File: config.mk
export PLATFORM = ihp-sg13g2
export DESIGN_NAME = agu_nd
export DESIGN_NICKNAME = d
export VERILOG_FILES = /design/src/rtl/agu_nd.sv
export SDC_FILE = /design/constraint.sdc
export NUM_CORES = 1
export LEC_CHECK = 0
export BUFFER_PORTS_ARGS = -buffer_cell sg13g2_buf_2
export CELL_PAD_IN_SITES_DETAIL_PLACEMENT = 1
export CELL_PAD_IN_SITES_GLOBAL_PLACEMENT = 1
export CORE_ASPECT_RATIO = 1.25
export CORE_UTILIZATION = 49
export DETAILED_ROUTE_END_ITERATION = 12
export GPL_ROUTABILITY_DRIVEN = 0
export PLACE_DENSITY_LB_ADDON = 0.12
export RECOVER_POWER = 50
export SLEW_MARGIN = 20
export SYNTH_ARGS = -nofsm -noshare
export SYNTH_HDL_FRONTEND = slang
export SYNTH_SLANG_ARGS = --single-unit
File: constraint.sdc
create_clock -name clk -period 8.6 [get_ports clk]
set_clock_uncertainty 0.05 [all_clocks]
set_input_delay 0 -clock clk [delete_from_list [all_inputs] [get_ports clk]]
set_output_delay 0 -clock clk [all_outputs]
set_load 0.005 [all_outputs]
File: src/rtl/agu_nd.sv
// agu_nd: N-loop nested address generator with latched config.
// Optional AGU_ONESHOT_EN: stop in IDLE after one full pass of the nest.
module agu_nd #(
   parameter int BWADDR   = 21,
   parameter int BWLENGTH = 8,
   parameter int NLOOPS   = 3
) (
   input  logic                         clk,
   input  logic                         rst_n,
   input  logic                         start,
   input  logic                         abort,
   input  logic                         step,
   input  logic [BWADDR-1:0]            base,
   input  logic [NLOOPS*BWLENGTH-1:0]   lengths,
   input  logic [(NLOOPS+1)*BWADDR-1:0] jumps,
   output logic [BWADDR-1:0]            addr_out,
   output logic                         busy,
   output logic [NLOOPS-1:0]            z_out,
   output logic                         done
);

   typedef enum logic {S_IDLE, S_RUN} state_t;

   state_t              r_state, w_state_nx;
   logic [BWADDR-1:0]   r_addr, w_addr_nx, w_jmp;
   logic [BWLENGTH-1:0] r_cnt [NLOOPS];
   logic [BWLENGTH-1:0] w_cnt_nx [NLOOPS];
   logic [BWLENGTH-1:0] w_cnt_step [NLOOPS];
   logic [BWLENGTH-1:0] r_len [NLOOPS];
   logic [BWLENGTH-1:0] w_len_nx [NLOOPS];
   logic [BWADDR-1:0]   r_jmp [NLOOPS+1];
   logic [BWADDR-1:0]   w_jmp_nx [NLOOPS+1];
   logic                r_done, w_done_nx, w_found;

   // Lowest non-zero counter decrements; all loops below it reload.
   always_comb begin
      w_found = 1'b0;
      w_jmp   = r_jmp[NLOOPS];
      for (int k = 0; k < NLOOPS; k++) begin
         w_cnt_step[k] = r_cnt[k];
         if (!w_found) begin
            if (r_cnt[k] != '0) begin
               w_found       = 1'b1;
               w_jmp         = r_jmp[k];
               w_cnt_step[k] = r_cnt[k] - BWLENGTH'(1);
            end else begin
               w_cnt_step[k] = r_len[k];
            end
         end
      end
   end

   always_comb begin
      w_state_nx = r_state;
      w_addr_nx  = r_addr;
      w_cnt_nx   = r_cnt;
      w_len_nx   = r_len;
      w_jmp_nx   = r_jmp;
      w_done_nx  = 1'b0;
      if (abort) begin
         w_state_nx = S_IDLE;
      end else begin
         unique case (r_state)
            S_IDLE: begin
               if (start) begin
                  for (int k = 0; k < NLOOPS; k++) begin
                     w_len_nx[k] = lengths[k*BWLENGTH +: BWLENGTH];
                     w_cnt_nx[k] = lengths[k*BWLENGTH +: BWLENGTH];
                  end
                  for (int k = 0; k <= NLOOPS; k++)
                     w_jmp_nx[k] = jumps[k*BWADDR +: BWADDR];
                  w_addr_nx  = base;
                  w_state_nx = S_RUN;
               end
            end
            S_RUN: begin
               if (step) begin
                  if (!w_found) begin
`ifdef AGU_ONESHOT_EN
                     w_state_nx = S_IDLE;
                     w_done_nx  = 1'b1;
`else
                     w_addr_nx  = r_addr + w_jmp;
                     w_cnt_nx   = w_cnt_step;
                     w_done_nx  = 1'b1;
`endif
                  end else begin
                     w_addr_nx = r_addr + w_jmp;
                     w_cnt_nx  = w_cnt_step;
                  end
               end
            end
         endcase
      end
   end

   always_ff @(posedge clk or negedge rst_n) begin
      if (!rst_n) begin
         r_state <= S_IDLE;
         r_addr  <= '0;
         r_done  <= 1'b0;
         for (int k = 0; k < NLOOPS; k++) begin
            r_cnt[k] <= '0;
            r_len[k] <= '0;
         end
         for (int k = 0; k <= NLOOPS; k++)
            r_jmp[k] <= '0;
      end else begin
         r_state <= w_state_nx;
         r_addr  <= w_addr_nx;
         r_done  <= w_done_nx;
         r_cnt   <= w_cnt_nx;
         r_len   <= w_len_nx;
         r_jmp   <= w_jmp_nx;
      end
   end

   assign addr_out = r_addr;
   assign busy     = (r_state == S_RUN);
   assign done     = r_done;

   always_comb begin
      for (int k = 0; k < NLOOPS; k++)
         z_out[k] = step & busy & (r_cnt[k] == '0);
   end

endmodule

File: ihp-sg13g2_excerpts/config.mk
# Some lines of ihp-sg13g2/config.mk
# The design's config.mk overrides what is set with ?=.
export DONT_USE_CELLS += \
sg13g2_lgcp_1 \
sg13g2_sighold \
sg13g2_slgcp_1 \
sg13g2_dfrbp_2
export IO_PLACER_V ?= Metal2
export IO_PLACER_H ?= Metal3
export CORE_MARGIN ?= 17.5
export PLACE_DENSITY ?= 0.65
export MIN_ROUTING_LAYER    ?= Metal2
export MAX_ROUTING_LAYER    ?= Metal5
File: ihp-sg13g2_excerpts/tech.lef
# Some lines of ihp-sg13g2/lef/sg13g2_tech.lef
LAYER Metal1
  TYPE ROUTING ;
  DIRECTION HORIZONTAL ;
  PITCH 0.42 ;
  WIDTH 0.16 ;
END Metal1
LAYER Metal2
  TYPE ROUTING ;
  DIRECTION VERTICAL ;
  PITCH 0.48 ;
  WIDTH 0.20 ;
END Metal2
LAYER Metal3
  TYPE ROUTING ;
  DIRECTION HORIZONTAL ;
  PITCH 0.42 ;
  WIDTH 0.20 ;
END Metal3
LAYER Metal4
  TYPE ROUTING ;
  DIRECTION VERTICAL ;
  PITCH 0.48 ;
  WIDTH 0.20 ;
END Metal4
LAYER Metal5
  TYPE ROUTING ;
  DIRECTION HORIZONTAL ;
  PITCH 0.42 ;
  WIDTH 0.20 ;
END Metal5
# Some lines of ihp-sg13g2/lef/sg13g2_stdcell.lef
SITE CoreSite
  CLASS CORE ;
  SIZE 0.48 BY 3.78 ;
END CoreSite
File: ihp-sg13g2_excerpts/setRC.tcl
# Some lines of ihp-sg13g2/setRC.tcl
# kohm/um and pF/um, for estimates until the routed wires are extracted.
set_layer_rc -layer Metal2 -resistance 2.53519E-03 -capacitance 1.69121E-04
set_layer_rc -layer Metal3 -resistance 1.54329E-03 -capacitance 1.82832E-04
set_layer_rc -layer Metal4 -resistance 6.31424E-04 -capacitance 1.66454E-04
set_layer_rc -layer Metal5 -resistance 6.84051E-04 -capacitance 8.57431E-05
set_wire_rc -signal -resistance 2.07259E-03 -capacitance 1.73072E-04
set_wire_rc -clock -resistance 2.48603E-03 -capacitance 1.44812E-04
File: ihp-sg13g2_excerpts/cells.lib
/* Excerpt of the cell library that the flow read, with its values unchanged. Cells: for some kinds
   of gate, the type with the most instances after synthesis of run 1. Some cells of the worst setup
   path after synthesis of run 1 are included. Delay tables are given for some arcs of that path. Of
   an arc's conditions, only those that set its delay on the path are kept. Further tables are
   examples, with their first few index points only. Everything else is left out. */
/* ihp-sg13g2/lib/sg13g2_stdcell_typ_1p20V_25C.lib */
library (sg13g2_stdcell_typ_1p20V_25C) {
  delay_model : table_lookup;
  capacitive_load_unit (1,pf);
  leakage_power_unit : "1pW";
  time_unit : "1ns";
  voltage_unit : "1V";
  nom_temperature : 25;
  nom_voltage : 1.2;
  operating_conditions (sg13g2_stdcell_typ_1p20V_25C) {
    process : 1;
    temperature : 25;
    voltage : 1.2;
  }
  power_lut_template (POWER_7x7ds1) {
    variable_1 : input_transition_time;
    variable_2 : total_output_net_capacitance;
  }
  lu_table_template (TIMING_DELAY_7x7ds1) {
    variable_1 : input_net_transition;
    variable_2 : total_output_net_capacitance;
  }
  power_lut_template (passive_POWER_7x1ds1) {
    variable_1 : input_transition_time;
  }
  cell (sg13g2_a22oi_1) {
    area : 10.8486;
    pin (Y) {
      direction : "output";
      function : "!((A1*A2)+(B1*B2))";
      max_capacitance : 0.3;
      timing () {
        related_pin : "A1";
        timing_sense : negative_unate;
        timing_type : combinational;
        when : "(A2 * B1)";
        cell_rise (TIMING_DELAY_7x7ds1) {
          index_1 ("0.0186, 0.0966, 0.174, 0.3294, 0.6408, 1.263, 2.5074");
          index_2 ("0.001, 0.0234, 0.039, 0.0648, 0.108, 0.18, 0.3");
          values ( \
            "0.0540753, 0.18555, 0.275741, 0.42466, 0.673304, 1.08868, 1.77972", \
            "0.082028, 0.218856, 0.30942, 0.458536, 0.708053, 1.12288, 1.8149", \
            "0.0986505, 0.246579, 0.337953, 0.48735, 0.737021, 1.15301, 1.84438", \
            "0.11957, 0.295256, 0.392474, 0.545019, 0.79541, 1.21098, 1.90293", \
            "0.143134, 0.372397, 0.485575, 0.65223, 0.911946, 1.33081, 2.02332", \
            "0.166266, 0.481339, 0.623826, 0.822824, 1.11447, 1.55669, 2.25885", \
            "0.194289, 0.6241, 0.817698, 1.07641, 1.43095, 1.94219, 2.70033" \
          );
        }
      }
    }
    pin (A1) {
      direction : "input";
      capacitance : 0.00310361;
      rise_capacitance : 0.00308057;
      fall_capacitance : 0.00312665;
    }
    pin (A2) {
      direction : "input";
      capacitance : 0.00309569;
      rise_capacitance : 0.00314706;
      fall_capacitance : 0.00304433;
    }
    pin (B1) {
      direction : "input";
      capacitance : 0.00303787;
      rise_capacitance : 0.00317505;
      fall_capacitance : 0.0029007;
    }
    pin (B2) {
      direction : "input";
      capacitance : 0.00301539;
      rise_capacitance : 0.00307879;
      fall_capacitance : 0.002952;
    }
  }
  cell (sg13g2_dfrbpq_1) {
    area : 48.9888;
    cell_leakage_power : 510.516;
    pin (Q) {
      direction : "output";
      function : "IQ";
      max_capacitance : 0.3;
    }
    pin (CLK) {
      direction : "input";
      capacitance : 0.00276968;
      rise_capacitance : 0.00296935;
      fall_capacitance : 0.00253673;
      internal_power () {
        rise_power (passive_POWER_7x1ds1) {
          index_1 ("0.0186, 0.0966");
          values ( \
            "0.0110468, 0.0106605" \
          );
        }
      }
    }
    pin (D) {
      direction : "input";
      capacitance : 0.00141962;
      rise_capacitance : 0.00140953;
      fall_capacitance : 0.00142972;
    }
    pin (RESET_B) {
      direction : "input";
      capacitance : 0.00508666;
      rise_capacitance : 0.00509659;
      fall_capacitance : 0.00507838;
    }
    ff (IQ,IQN) {
      clear : "RESET_B'";
      clocked_on : "CLK";
      next_state : "D";
    }
  }
  cell (sg13g2_mux2_1) {
    area : 18.144;
    cell_leakage_power : 246.339;
    pin (X) {
      direction : "output";
      function : "(!S*A0)+(S*A1)";
      max_capacitance : 0.3;
      internal_power () {
        related_pin : "S";
        rise_power (POWER_7x7ds1) {
          index_1 ("0.0186, 0.0966, 0.174");
          index_2 ("0.001, 0.0234, 0.039");
          values ( \
            "0.00907677, 0.00945737, 0.00948487", \
            "0.00898543, 0.00934673, 0.00940513", \
            "0.00895423, 0.00924473, 0.00930633" \
          );
        }
      }
    }
    pin (A0) {
      direction : "input";
      capacitance : 0.00278055;
      rise_capacitance : 0.00282301;
      fall_capacitance : 0.00273808;
    }
    pin (A1) {
      direction : "input";
      capacitance : 0.00288461;
      rise_capacitance : 0.0029269;
      fall_capacitance : 0.00284232;
    }
    pin (S) {
      direction : "input";
      capacitance : 0.00505031;
      rise_capacitance : 0.00509659;
      fall_capacitance : 0.00500403;
    }
  }
  cell (sg13g2_nand2_1) {
    area : 7.2576;
    pin (Y) {
      direction : "output";
      function : "!(A*B)";
      max_capacitance : 0.3;
      timing () {
        related_pin : "B";
        timing_sense : negative_unate;
        timing_type : combinational;
        cell_fall (TIMING_DELAY_7x7ds1) {
          index_1 ("0.0186, 0.0966, 0.174, 0.3294, 0.6408, 1.263, 2.5074");
          index_2 ("0.001, 0.0234, 0.039, 0.0648, 0.108, 0.18, 0.3");
          values ( \
            "0.0350609, 0.128175, 0.191859, 0.297118, 0.473446, 0.766725, 1.25585", \
            "0.0596944, 0.16506, 0.229528, 0.335047, 0.5114, 0.805367, 1.2942", \
            "0.0739712, 0.196359, 0.264002, 0.370969, 0.547623, 0.84148, 1.33094", \
            "0.0923331, 0.247586, 0.323694, 0.43819, 0.618674, 0.913244, 1.40263", \
            "0.116725, 0.327295, 0.421046, 0.55329, 0.750662, 1.05624, 1.54838", \
            "0.151386, 0.445147, 0.56843, 0.735453, 0.970356, 1.31214, 1.83084", \
            "0.202186, 0.606791, 0.781096, 1.00635, 1.30755, 1.72415, 2.31785" \
          );
        }
      }
    }
    pin (A) {
      direction : "input";
      capacitance : 0.00288593;
      rise_capacitance : 0.00292764;
      fall_capacitance : 0.00284422;
    }
    pin (B) {
      direction : "input";
      capacitance : 0.00297812;
      rise_capacitance : 0.00309603;
      fall_capacitance : 0.0028602;
    }
  }
  cell (sg13g2_o21ai_1) {
    area : 9.072;
    cell_leakage_power : 126.64;
    pin (Y) {
      direction : "output";
      function : "!((A1+A2)*B1)";
      max_capacitance : 0.3;
    }
    pin (A1) {
      direction : "input";
      capacitance : 0.00337155;
      rise_capacitance : 0.00346418;
      fall_capacitance : 0.00327892;
    }
    pin (A2) {
      direction : "input";
      capacitance : 0.0033406;
      rise_capacitance : 0.00352754;
      fall_capacitance : 0.00315366;
    }
    pin (B1) {
      direction : "input";
      capacitance : 0.00320963;
      rise_capacitance : 0.00329962;
      fall_capacitance : 0.00311964;
    }
  }
  cell (sg13g2_or4_1) {
    area : 14.5152;
    pin (X) {
      direction : "output";
      function : "(A+B+C+D)";
      max_capacitance : 0.3;
      timing () {
        related_pin : "A";
        timing_sense : positive_unate;
        timing_type : combinational;
        cell_fall (TIMING_DELAY_7x7ds1) {
          index_1 ("0.0186, 0.0966, 0.174, 0.3294, 0.6408, 1.263, 2.5074");
          index_2 ("0.001, 0.0234, 0.039, 0.0648, 0.108, 0.18, 0.3");
          values ( \
            "0.186325, 0.273292, 0.314355, 0.376627, 0.47518, 0.635858, 0.90263", \
            "0.21251, 0.299456, 0.341238, 0.403, 0.501472, 0.662333, 0.928837", \
            "0.231399, 0.318971, 0.360401, 0.422785, 0.520952, 0.681753, 0.948369", \
            "0.259576, 0.349301, 0.391453, 0.454151, 0.552887, 0.713769, 0.980452", \
            "0.297874, 0.392412, 0.436033, 0.500334, 0.599201, 0.760749, 1.0277", \
            "0.342544, 0.448359, 0.494647, 0.560988, 0.661532, 0.823234, 1.09098", \
            "0.390952, 0.517973, 0.570618, 0.642783, 0.748923, 0.912335, 1.18113" \
          );
        }
      }
    }
    pin (A) {
      direction : "input";
      capacitance : 0.00258785;
      rise_capacitance : 0.00260102;
      fall_capacitance : 0.00257468;
    }
    pin (B) {
      direction : "input";
      capacitance : 0.00249715;
      rise_capacitance : 0.00253225;
      fall_capacitance : 0.00246206;
    }
    pin (C) {
      direction : "input";
      capacitance : 0.00246439;
      rise_capacitance : 0.00251537;
      fall_capacitance : 0.00241342;
    }
    pin (D) {
      direction : "input";
      capacitance : 0.00238229;
      rise_capacitance : 0.00248657;
      fall_capacitance : 0.00227801;
    }
  }
}
# [Word level (Yosys, flattened, before mapping)]
# Index checks and enable logic that the tools add are counted.
[word_totals] word_cells=65 in_bits=134 reg_bits=155
[op_classes] n_reduce_logical=10 bitwise=6 addsub=4 muxes=28 n_eq_ne=4
[ops] op="21-bit two-way mux" n=7
[ops] op="24-bit two-way mux" n=2
[ops] op="24-bit one-hot mux with 2 select lines" n=1
[ops] op="21-bit one-hot mux with 2 select lines" n=1
[ops] op="8-bit two-way mux" n=5
[ops] op="8-bit zero test" n=3
[ops] op="8-bit nonzero test" n=3
[ops] op="8-bit by 1-bit subtractor with 8-bit output (second input constant)" n=3
[ops] op="21-bit adder" n=1
[ops] op="1-bit two-way mux" n=12
[ops] op="2-bit != test (second input constant)" n=4
[ops] op="4-bit AND reduction" n=2
[ops] op="3-bit AND reduction" n=2
[ops] op="1-bit AND" n=4
[ops] op="1-bit inverter" n=2

# [Depth between registers and ports, before layout]
# Gate-level depths: netlist of run 1.
[depth] ltp_word=9 mapped_depth=25 depth_no_buf=17

# [Least setup slack after synthesis of run 1]
# OpenSTA, ideal clock, no wires.
[synth_timing] path_type="flip-flop to flip-flop" start="register r_cnt[9] (netlist name)" end="register r_addr[17] (netlist: addr_out[17])" path_buffers=6 setup_slack_ps=5805 t_required_ps=8423 stages_incl_launch_ff=24 setup_time_ps=127 t_arrival_ps=2618 cell_sequence="dfrbpq_1 > or4_1 > buf_4 > or3_1 > buf_4 > buf_8 > or4_1 > mux2_1 > nand3b_1 > nand4_1 > nor4_1 > a221oi_1 > buf_4 > a22oi_1 > buf_4 > nor4_1 > o21ai_1 > nand4_1 > buf_4 > o21ai_1 > nand2_1 > xor2_1 > a21o_1 > a22oi_1"
[synth_between] elab_chain_len=8 word_cells_on_any_way=10 classes_between="add/sub (1); mux (8); reduce/logical (1)"
[synth_lines] item="start, declared" line_no="26" text="logic [BWLENGTH-1:0] r_cnt [NLOOPS];"
[synth_lines] item="start signal, assigned" line_no="112" text="r_cnt <= w_cnt_nx;"
[synth_lines] item="8-bit nonzero test *" line_no="42" text="if (r_cnt[k] != '0) begin"
[synth_lines] item="21-bit two-way mux" line_no="42"
[synth_lines] item="21-bit two-way mux" line_no="41" text="if (!w_found) begin"
[synth_lines] item="21-bit two-way mux" line_no="42"
[synth_lines] item="21-bit two-way mux *" line_no="41"
[synth_lines] item="21-bit adder *" line_no="83, 88"
[synth_lines] item="21-bit two-way mux *" line_no="77" text="if (step) begin"
[synth_lines] item="21-bit one-hot mux with 2 select lines *" line_no="63" text="unique case (r_state)"
[synth_lines] item="end signal, assigned" line_no="110" text="r_addr <= w_addr_nx;"
[synth_lines] item="end, declared" line_no="25" text="logic [BWADDR-1:0] r_addr, w_addr_nx, w_jmp;"
# Mark *: on every way between the ends. The rest lies on a longest branch, timed or not. The select of a mux whose other input is x is not followed.
# A chain may end at the register's enable or synchronous reset.

# [Final worst setup path of run 1]
[layout_timing] start="register r_cnt[8] (netlist name)" end="register r_addr[20] (netlist: addr_out[20])"
# Same word-level chain as after synthesis.

# [Cells and area after synthesis of run 1, for the excerpt's cell types]
[synth_cells_by_type] cell_type="dfrbpq_1" n=155 total_area_um2=7593.3
[synth_cells_by_type] cell_type="o21ai_1" n=152 total_area_um2=1378.9
[synth_cells_by_type] cell_type="mux2_1" n=93 total_area_um2=1687.4
[synth_cells_by_type] cell_type="nand2_1" n=69 total_area_um2=500.8
[synth_cells_by_type] cell_type="a22oi_1" n=40 total_area_um2=433.9
[synth_cells_by_type] cell_type="or4_1" n=6 total_area_um2=87.1
[synth_cells_by_type] cell_type="other types (26)" n=441 total_area_um2=4087.8
[synth_cells_by_type] cell_type="all cells" n=956 total_area_um2=15769.3

# [Cell delays on the worst setup path before layout of run 1]
# OpenSTA, ideal clock, no wires.
[synth_path_start] path_type="flip-flop to flip-flop" launch_clock_arrival_ns=0.0000
[synth_path_arcs] cell_type="dfrbpq_1" arc="CLK to Q" edges="rise to fall" input_slew_ns=0.0000 fanout=5 load_cap_pF=0.0146 cell_delay_ns=0.1786
[synth_path_arcs] cell_type="or4_1" arc="A to X" edges="fall to fall" input_slew_ns=0.0535 fanout=1 load_cap_pF=0.0036 cell_delay_ns=0.2079
[synth_path_arcs] cell_type="buf_4" arc="A to X" edges="fall to fall" input_slew_ns=0.0438 fanout=6 load_cap_pF=0.0164 cell_delay_ns=0.0853
[synth_path_arcs] cell_type="or3_1" arc="B to X" edges="fall to fall" input_slew_ns=0.0284 fanout=1 load_cap_pF=0.0036 cell_delay_ns=0.1402
[synth_path_arcs] cell_type="buf_4" arc="A to X" edges="fall to fall" input_slew_ns=0.0362 fanout=4 load_cap_pF=0.0169 cell_delay_ns=0.0819
[synth_path_arcs] cell_type="buf_8" arc="A to X" edges="fall to fall" input_slew_ns=0.0285 fanout=10 load_cap_pF=0.0345 cell_delay_ns=0.0796
[synth_path_arcs] cell_type="or4_1" arc="B to X" edges="fall to fall" input_slew_ns=0.0287 fanout=3 load_cap_pF=0.0080 cell_delay_ns=0.2118
[synth_path_arcs] cell_type="mux2_1" arc="A1 to X" edges="fall to fall" input_slew_ns=0.0579 fanout=1 load_cap_pF=0.0029 cell_delay_ns=0.1192
[synth_path_arcs] cell_type="nand3b_1" arc="C to Y" edges="fall to rise" input_slew_ns=0.0357 fanout=1 load_cap_pF=0.0031 cell_delay_ns=0.0446
[synth_path_arcs] cell_type="nand4_1" arc="B to Y" edges="rise to fall" input_slew_ns=0.0423 fanout=3 load_cap_pF=0.0089 cell_delay_ns=0.1426
[synth_path_arcs] cell_type="nor4_1" arc="B to Y" edges="fall to rise" input_slew_ns=0.1416 fanout=1 load_cap_pF=0.0029 cell_delay_ns=0.1691
[synth_path_arcs] cell_type="a221oi_1" arc="C1 to Y" edges="rise to fall" input_slew_ns=0.1194 fanout=1 load_cap_pF=0.0036 cell_delay_ns=0.0632
[synth_path_arcs] cell_type="buf_4" arc="A to X" edges="fall to fall" input_slew_ns=0.0754 fanout=6 load_cap_pF=0.0176 cell_delay_ns=0.1013
[synth_path_arcs] cell_type="a22oi_1" arc="A1 to Y" edges="fall to rise" input_slew_ns=0.0303 fanout=1 load_cap_pF=0.0039 cell_delay_ns=0.0751
[synth_path_arcs] cell_type="buf_4" arc="A to X" edges="rise to rise" input_slew_ns=0.0745 fanout=5 load_cap_pF=0.0150 cell_delay_ns=0.1123
[synth_path_arcs] cell_type="nor4_1" arc="C to Y" edges="rise to fall" input_slew_ns=0.0346 fanout=1 load_cap_pF=0.0033 cell_delay_ns=0.0409
[synth_path_arcs] cell_type="o21ai_1" arc="A1 to Y" edges="fall to rise" input_slew_ns=0.0512 fanout=1 load_cap_pF=0.0031 cell_delay_ns=0.0937
[synth_path_arcs] cell_type="nand4_1" arc="B to Y" edges="rise to fall" input_slew_ns=0.0720 fanout=1 load_cap_pF=0.0036 cell_delay_ns=0.1096
[synth_path_arcs] cell_type="buf_4" arc="A to X" edges="fall to fall" input_slew_ns=0.0843 fanout=7 load_cap_pF=0.0236 cell_delay_ns=0.1098
[synth_path_arcs] cell_type="o21ai_1" arc="A1 to Y" edges="fall to rise" input_slew_ns=0.0348 fanout=1 load_cap_pF=0.0031 cell_delay_ns=0.0875
[synth_path_arcs] cell_type="nand2_1" arc="B to Y" edges="rise to fall" input_slew_ns=0.0734 fanout=1 load_cap_pF=0.0050 cell_delay_ns=0.0708
[synth_path_arcs] cell_type="xor2_1" arc="B to X" edges="fall to fall" input_slew_ns=0.0464 fanout=2 load_cap_pF=0.0060 cell_delay_ns=0.1059
[synth_path_arcs] cell_type="a21o_1" arc="A2 to X" edges="fall to fall" input_slew_ns=0.0624 fanout=1 load_cap_pF=0.0029 cell_delay_ns=0.1236
[synth_path_arcs] cell_type="a22oi_1" arc="B1 to Y" edges="fall to rise" input_slew_ns=0.0283 fanout=1 load_cap_pF=0.0014 cell_delay_ns=0.0632
[synth_path_end] t_arrival_ns=2.6179 t_required_ns=8.4233 setup_slack_ns=5.8053

==> summary.txt, run 1 <==
Synth
  – Post-synthesis sequential area ratio: 48.2%
  – Syn_area_per_cell: 16.5 um2
  – Flop and latch count out of synthesis: 155
  – Top_reg_cell synth: dfrbpq_1
  – Post-Syn Nets: 1090
  – Count of different cell masters after synthesis: 32
  – Yosys warnings: 1
  – Mapped Area: 15800 um2
  – Count of mapped cells out of synthesis: 956

Drt
  – Antenna Violating Nets Remaining: 0
  – Metal3 wirelength from detailed routing: 18900 um
  – Mean number of vias per cell: 6.59
  – Aggregate routed wire length: 44900 um
  – Top Metal Used: Metal5
  – Initial DRC Count: 579
  – Metal4 wire length: 1740 um
  – Number of detailed-routing iterations run before antenna repair: 5
  – DRT Metal2 WL: 24200 um
  – Average wire per cell in the routed design: 34.1 um
  – DRC errors left: 0
  – Vias: 8665

Place
  – Number of buffer cells added on primary ports: 159
  – Place WS: 4.72 ns
  – Number of placed cells counting well taps: 1128
  – Total cell area at the placement stage: 17100 um2
  – Dpl hpwl: 28900 um

Pwr
  – Net switching fraction of the power: 25.7%
  – Combinational share of power: 21.8%
  – Sequential group share of total power: 47.6%
  – Power per unit of standard cell area: 128 nW/um2
  – Total Power: 2.67 mW
  – Leakage: 705 nW
  – Internal power contribution: 1.98 mW
  – Clock share of power: 30.6%
  – Max VDD drop: 1580 uV
  – Reported net switching power: 685 uW

Timing
  – Min Tclk post-route: 3.93 ns
  – Number of max-fanout violations in the final report: 1
  – Worst max-slew margin expressed relative to the limit: 71.4%
  – Count of endpoints failing hold in the final timing report: 0
  – Fin Setup TNS: 0 ns
  – Setup-failing EPs final: 0
  – RSZ-0062 raised after global routing: no
  – Fin crit share: 45.6%
  – Final Slew Violations: 0
  – Slew @ Worst Pin: 0.717 ns
  – Hold_ws: 0.0476 ns
  – Achievable frequency: 255 MHz
  – Worst setup margin: 4.67 ns

Critical path
  – Most Frequent Cell on Critical Path: a221oi_1
  – Longest individual stage delay on the worst path: 0.37 ns
  – Critical path data required time: 8.80 ns
  – Crit path capture type: flop
  – Critical path startpoint category: flop
  – Data arrival time of the critical path: 4.12 ns
  – Cell-by-cell listing of the critical path: or4_1 -> nor3_1 -> buf_1 -> nor2_1 -> a221oi_1 -> inv_1 -> a221oi_1 -> o21ai_1 -> a221oi_1 -> a22oi_1 -> nor4_1 -> o21ai_1 -> nand4_1 -> a21oi_1 -> nor4_2 -> nand4_1 -> a21o_1 -> nand3_1
  – Buffers and inverters on the worst path: 2
  – Worst path slowest cell: a221oi_1
  – WS Path Type: reg2reg
  – Number of cell instances on the worst register-to-register path: 18
  – Critical path's top delay family: compound AO/OA/AOI/OAI gates
  – Stages on worst setup path: 18
  – Maximum fanout encountered on the critical timing path: 7

Clock network
  – Clk sink count: 155
  – Number of post-CTS setup repair buffers: 0
  – Skew-Pair Late Insertion Delay: 0.37 ns
  – Clock slew at the register clock pins of the worst setup and hold paths: 0.03 ns
  – H-tree levels: 5
  – Clock tree from TritonCTS: done
  – Cts bufs inserted: 49
  – CTS-repair resized insts: 0
  – Buffer cell driving the clock tree root: buf_8
  – Maximum buffer depth of the clock tree: 3

Finish
  – Commonest cells after routing, fill and taps aside: dfrbpq_1 (155), o21ai_1 (152), buf_2 (135), dlygate4sd3_1 (133), buf_1 (117)
  – Core occupancy in the finished layout: 66.2%
  – Total inserted antenna cells: 0
  – Area Growth Syn to Fin: 31.8%
  – Leading cell type in the layout, fill and taps excluded: dfrbpq_1
  – Share of final-layout standard cells stronger than drive strength 1: 14.5%
  – Total of fill cells in the finished design: 1918
  – Nets: 1446
  – Post-layout instance area: 20800 um2
  – Count of non-filler cells in the finished layout: 1315

Status
  – Status: finished, violations left
  – Violations in the final reports: fanout limit

Floorplanning
  – Placement row count: 52
  – Die Height: 236 um
  – Placeable core region: 31400 um2
  – Die Area: 46000 um2
  – Horiz. Die Dim: 195 um
  – Initial core utilization: 50.2%
  – Number of tap cells inserted: 0
  – Number of primary I/O pins: 160

Global route
  – Overall track demand over capacity in global routing: 13.0%
  – Total overflow reported by the global router: 0
  – Wire length of the first global-routing pass: 67900 um
  – Initial antenna violation count: 0
  – Via count of the first global-routing pass: 8993
  – Pin count of the biggest net entering global routing: 17

Hold path
  – Cell depth of the worst hold path: 4
  – Worst min-delay path category: in2reg

Flow run
  – Max Cap Viol: 0
==> path summary, 6_finish.rpt <==
check | startpoint | to | slack, ns
min in group asynchronous | rst_n | r_jmp[4] | 0.19
min | step | addr_out[13] | 0.05
min reg2reg | r_len[1] | r_len[1] | 0.25
max | r_cnt[8] | addr_out[20] | 4.67
max reg2reg | r_cnt[8] | addr_out[20] | 4.67
max in group asynchronous | rst_n | done | 7.14
==> logic make-up after synthesis <==
| kind of cell | synth area share (%) |
|---|---|
| xor gates and xnor gates | 1.29 |
| buffers and inverters | 6.92 |
| and+or+nand+nor | 16.2 |
| muxes | 10.7 |
| AOI/OAI and AO/OA | 16.7 |
| DFF | 48.2 |
==> routing by layer <==
layer	up-vias	track usage (%)
Metal3	241	18.9
Metal1	4216	-
Metal4	4	0.526
Metal5	-	0
Metal2	4204	34.6
==> what timing repair did <==
action                                 4_1_cts  5_1_grt
setup endpoints to repair                    0        0
hold buffers                               133        0
endpoints found under the hold margin      163        0
==> layout make-up <==
class	instances	area, um2	area share (%)
clock buffers	49	1500	7.24
clock inverters	5	27.2	0.131
inverters	60	327	1.57
flip-flops and latches	155	7590	36.5
repair buffers	385	4250	20.4
multi-input cells	661	7090	34.1
==> synth_stat cells, types with 18 or more instances <==
library cell	instances	area, um2
nand2b_1	18	163
o21ai_1	152	1380
inv_1	60	327
mux2_1	93	1690
a21oi_1	50	454
dfrbpq_1	155	7590
nand2_1	69	501
nor2_1	49	356
buf_1	56	406
a22oi_1	40	434
nand3_1	26	236
nor2b_1	20	181
nor3_1	23	209
==> worst register-to-register path, stage by stage, from the launching register on <==
cell and delay (ns):
dfrbpq_1 0.22, or4_1 0.29, nor3_1 0.35, buf_1 0.24, nor2_1 0.14, a221oi_1 0.36, inv_1 0.13, a221oi_1 0.19
o21ai_1 0.10, a221oi_1 0.37, a22oi_1 0.29, nor4_1 0.20, o21ai_1 0.11, nand4_1 0.16, a21oi_1 0.08, nor4_2 0.14
nand4_1 0.19, a21o_1 0.15, nand3_1 0.04
==> power groups by stage <==
stage	Clock, mW	Combinational, mW	Sequential [mW]
2_1_floorplan	0	0.413	1.23
3_3_place_gp	0	0.515	1.27
3_5_place_dp	0	0.532	1.27
4_1_cts	0.806	0.575	1.27
5_1_grt	0.852	0.643	1.28
6_report	0.817	0.581	1.27
==> state kept, by name (all words and copies together) (netlist names) <==
| signal | flops |
|---|---|
| r_cnt | 24 |
| r_jmp | 84 |
| addr_out | 21 |
| busy | 1 |
| done | 1 |
| r_len | 24 |
Note: power is estimated with default switching activity, not from simulation.
==> run 2: changes to the inputs <==
- CORE_UTILIZATION: 49 -> 45
- clock period: 8.6 -> 3.8 ns (I/O delays scaled with it)
==> run 2 against run 1 <==
Critical path depth is 1 lower. Largest power group unchanged. Hold slack worse by 0.016 ns. The run still ends with fanout limit unresolved. Core utilization is 6.1 points lower. Register-to-register slack worse by 4.4 ns. Sequential share of layout area is 0.14 points lower. Power is 120% higher. Clock-buffer cell count stayed put.
==> summary.txt, run 2 (synthesized netlist as in run 1, its figures left out) <==
Clock network
  – Clock slew at the register clock pins of the worst setup and hold paths: 0.03 ns
  – Clock tree from TritonCTS: done
  – Skew-Pair Late Insertion Delay: 0.39 ns
  – CTS-repair resized insts: 0
  – Maximum buffer depth of the clock tree: 3
  – Clk sink count: 155
  – Buffer cell driving the clock tree root: buf_8
  – H-tree levels: 5
  – Cts bufs inserted: 49

Drt
  – Mean number of vias per cell: 6.27
  – Average wire per cell in the routed design: 31.3 um
  – Antenna Violating Nets Remaining: 0
  – Number of detailed-routing iterations run before antenna repair: 5
  – Aggregate routed wire length: 41500 um
  – DRC errors left: 0
  – Vias: 8307
  – Initial DRC Count: 488

Pwr
  – Power per unit of standard cell area: 287 nW/um2
  – Leakage: 906 nW
  – Total Power: 5.99 mW
  – Max VDD drop: 13900 uV

Finish
  – Area occupied by registers: 7590 um2
  – Total of fill cells in the finished design: 2207
  – Total inserted antenna cells: 0
  – Commonest cells after routing, fill and taps aside: dfrbpq_1 (155), o21ai_1 (152), buf_2 (138), dlygate4sd3_1 (133), buf_1 (124)
  – Reg with most FFs: r_jmp
  – Top Registers: r_jmp x84, r_cnt x24, r_len x24
  – Core occupancy in the finished layout: 60.1%
  – Leading cell type in the layout, fill and taps excluded: dfrbpq_1
  – Nets: 1456
  – Share of final-layout standard cells stronger than drive strength 1: 14.6%
  – Area Growth Syn to Fin: 32.3%
  – Area occupied by multi-input gates: 7090 um2
  – Count of non-filler cells in the finished layout: 1325
  – Number of flip-flops under the largest register name: 84

Critical path
  – Critical path data required time: 4.01 ns
  – WS Path Type: reg2reg
  – Worst reg2reg setup slack: 0.23 ns
  – Buffers and inverters on the worst path: 1
  – Data arrival time of the critical path: 3.77 ns
  – Most Frequent Cell on Critical Path: nand4_1
  – Critical path's top delay family: simple AND/OR/NAND/NOR gates
  – Longest individual stage delay on the worst path: 0.37 ns
  – Critical path startpoint category: flop
  – Crit path capture type: flop
  – Maximum fanout encountered on the critical timing path: 7
  – Cell-by-cell listing of the critical path: or4_1 -> or3_1 -> nor3_1 -> a22oi_1 -> xnor2_1 -> nor4_1 -> a221oi_1 -> buf_1 -> nand4_1 -> nand4_1 -> o21ai_1 -> nand4_1 -> o21ai_1 -> nand2_2 -> xnor2_1 -> a21o_1 -> a22oi_1
  – Worst path slowest cell: nor3_1

Global route
  – Total overflow reported by the global router: 0
  – Via count of the first global-routing pass: 8783
  – Wire length of the first global-routing pass: 63000 um
  – Overall track demand over capacity in global routing: 11.2%
  – Initial antenna violation count: 0
  – Pin count of the biggest net entering global routing: 17

Floorplanning
  – Die Area: 49500 um2
  – Horiz. Die Dim: 202 um
  – Placement row count: 55
  – Die Height: 244 um
  – Initial core utilization: 45.4%
  – Number of tap cells inserted: 0
  – Number of primary I/O pins: 160
  – Placeable core region: 34700 um2

Flow run
  – Max Cap Viol: 0

Timing
  – Fin Setup TNS: 0 ns
  – Worst max-slew margin expressed relative to the limit: 60.2%
  – Count of endpoints failing hold in the final timing report: 0
  – Setup-failing EPs final: 0
  – Final Slew Violations: 0
  – Worst setup margin: 0.233 ns
  – RSZ-0062 raised after global routing: no
  – Fin crit share: 93.9%
  – Slew @ Worst Pin: 0.998 ns
  – Achievable frequency: 280 MHz
  – Min Tclk post-route: 3.57 ns
  – Number of max-fanout violations in the final report: 1

Status
  – Violations in the final reports: fanout limit
  – Status: finished, violations left

Place
  – Place WS: 0.178 ns
  – Number of placed cells counting well taps: 1135
  – Dpl hpwl: 29100 um
  – Number of buffer cells added on primary ports: 159

Hold path
  – Worst min-delay path category: in2reg
==> run 2: cell types whose count changed in the layout (fill, tap and decap cells not counted), sizes merged <==
cell / change
buf: +10
==> run 2: metrics by stage <==
| step | hold WS, ns | cell area, um2 |
|---|---|---|
| floorplan | 0.0101 | 15800 |
| global placement | 0.116 | 17200 |
| detailed placement | 0.118 | 17200 |
| CTS | 0.0472 | 20900 |
| global route | 0.00618 | 20900 |
| finish | 0.0320 | 20900 |
==> run 2: where the power goes <==
part	internal, mW	switching [mW]	total [mW]
logic	0.591	0.715	1.31
clock network	1.25	0.576	1.83
registers	2.65	0.208	2.86
total	4.49	1.50	5.99
==> run 2: final cells by class <==
type / instances / area share (%)
clock buffers: 49 / 7.21
flip-flops and latches: 155 / 36.4
repair buffers: 395 / 20.7
inverters: 60 / 1.57
multi-input cells: 661 / 34.0
clock inverters: 5 / 0.130
==> run 2: worst paths after layout <==
check                           startpoint           end  cells past startpoint
worst max-delay path              r_cnt[9]  addr_out[18]                     17
max in group asynchronous            rst_n     r_cnt[21]                      6
min in group asynchronous            rst_n      r_len[7]                      2
worst min-delay path                  step   addr_out[5]                      5
worst max register to register    r_cnt[9]  addr_out[18]                     17
worst min register to register   r_cnt[19]     r_cnt[19]                      2
==> run 2: routing by layer <==
metal   GRT usage [%]  routed length (um)
Metal5              0                   5
Metal4         0.0736                 764
Metal2           29.0               22300
Metal3           17.3               18400
==> run 2: worst min-delay path, stage by stage <==
cell     delay, ns
buf_2         0.06
nor2_1        0.07
nor2b_1       0.16
o21ai_1       0.08
o21ai_1       0.05
==> run 2: timing repair <==
item	CTS	global route
endpoints found under the setup margin	0	1
setup buffers	0	3
hold buffers	133	0
endpoints found under the hold margin	164	0
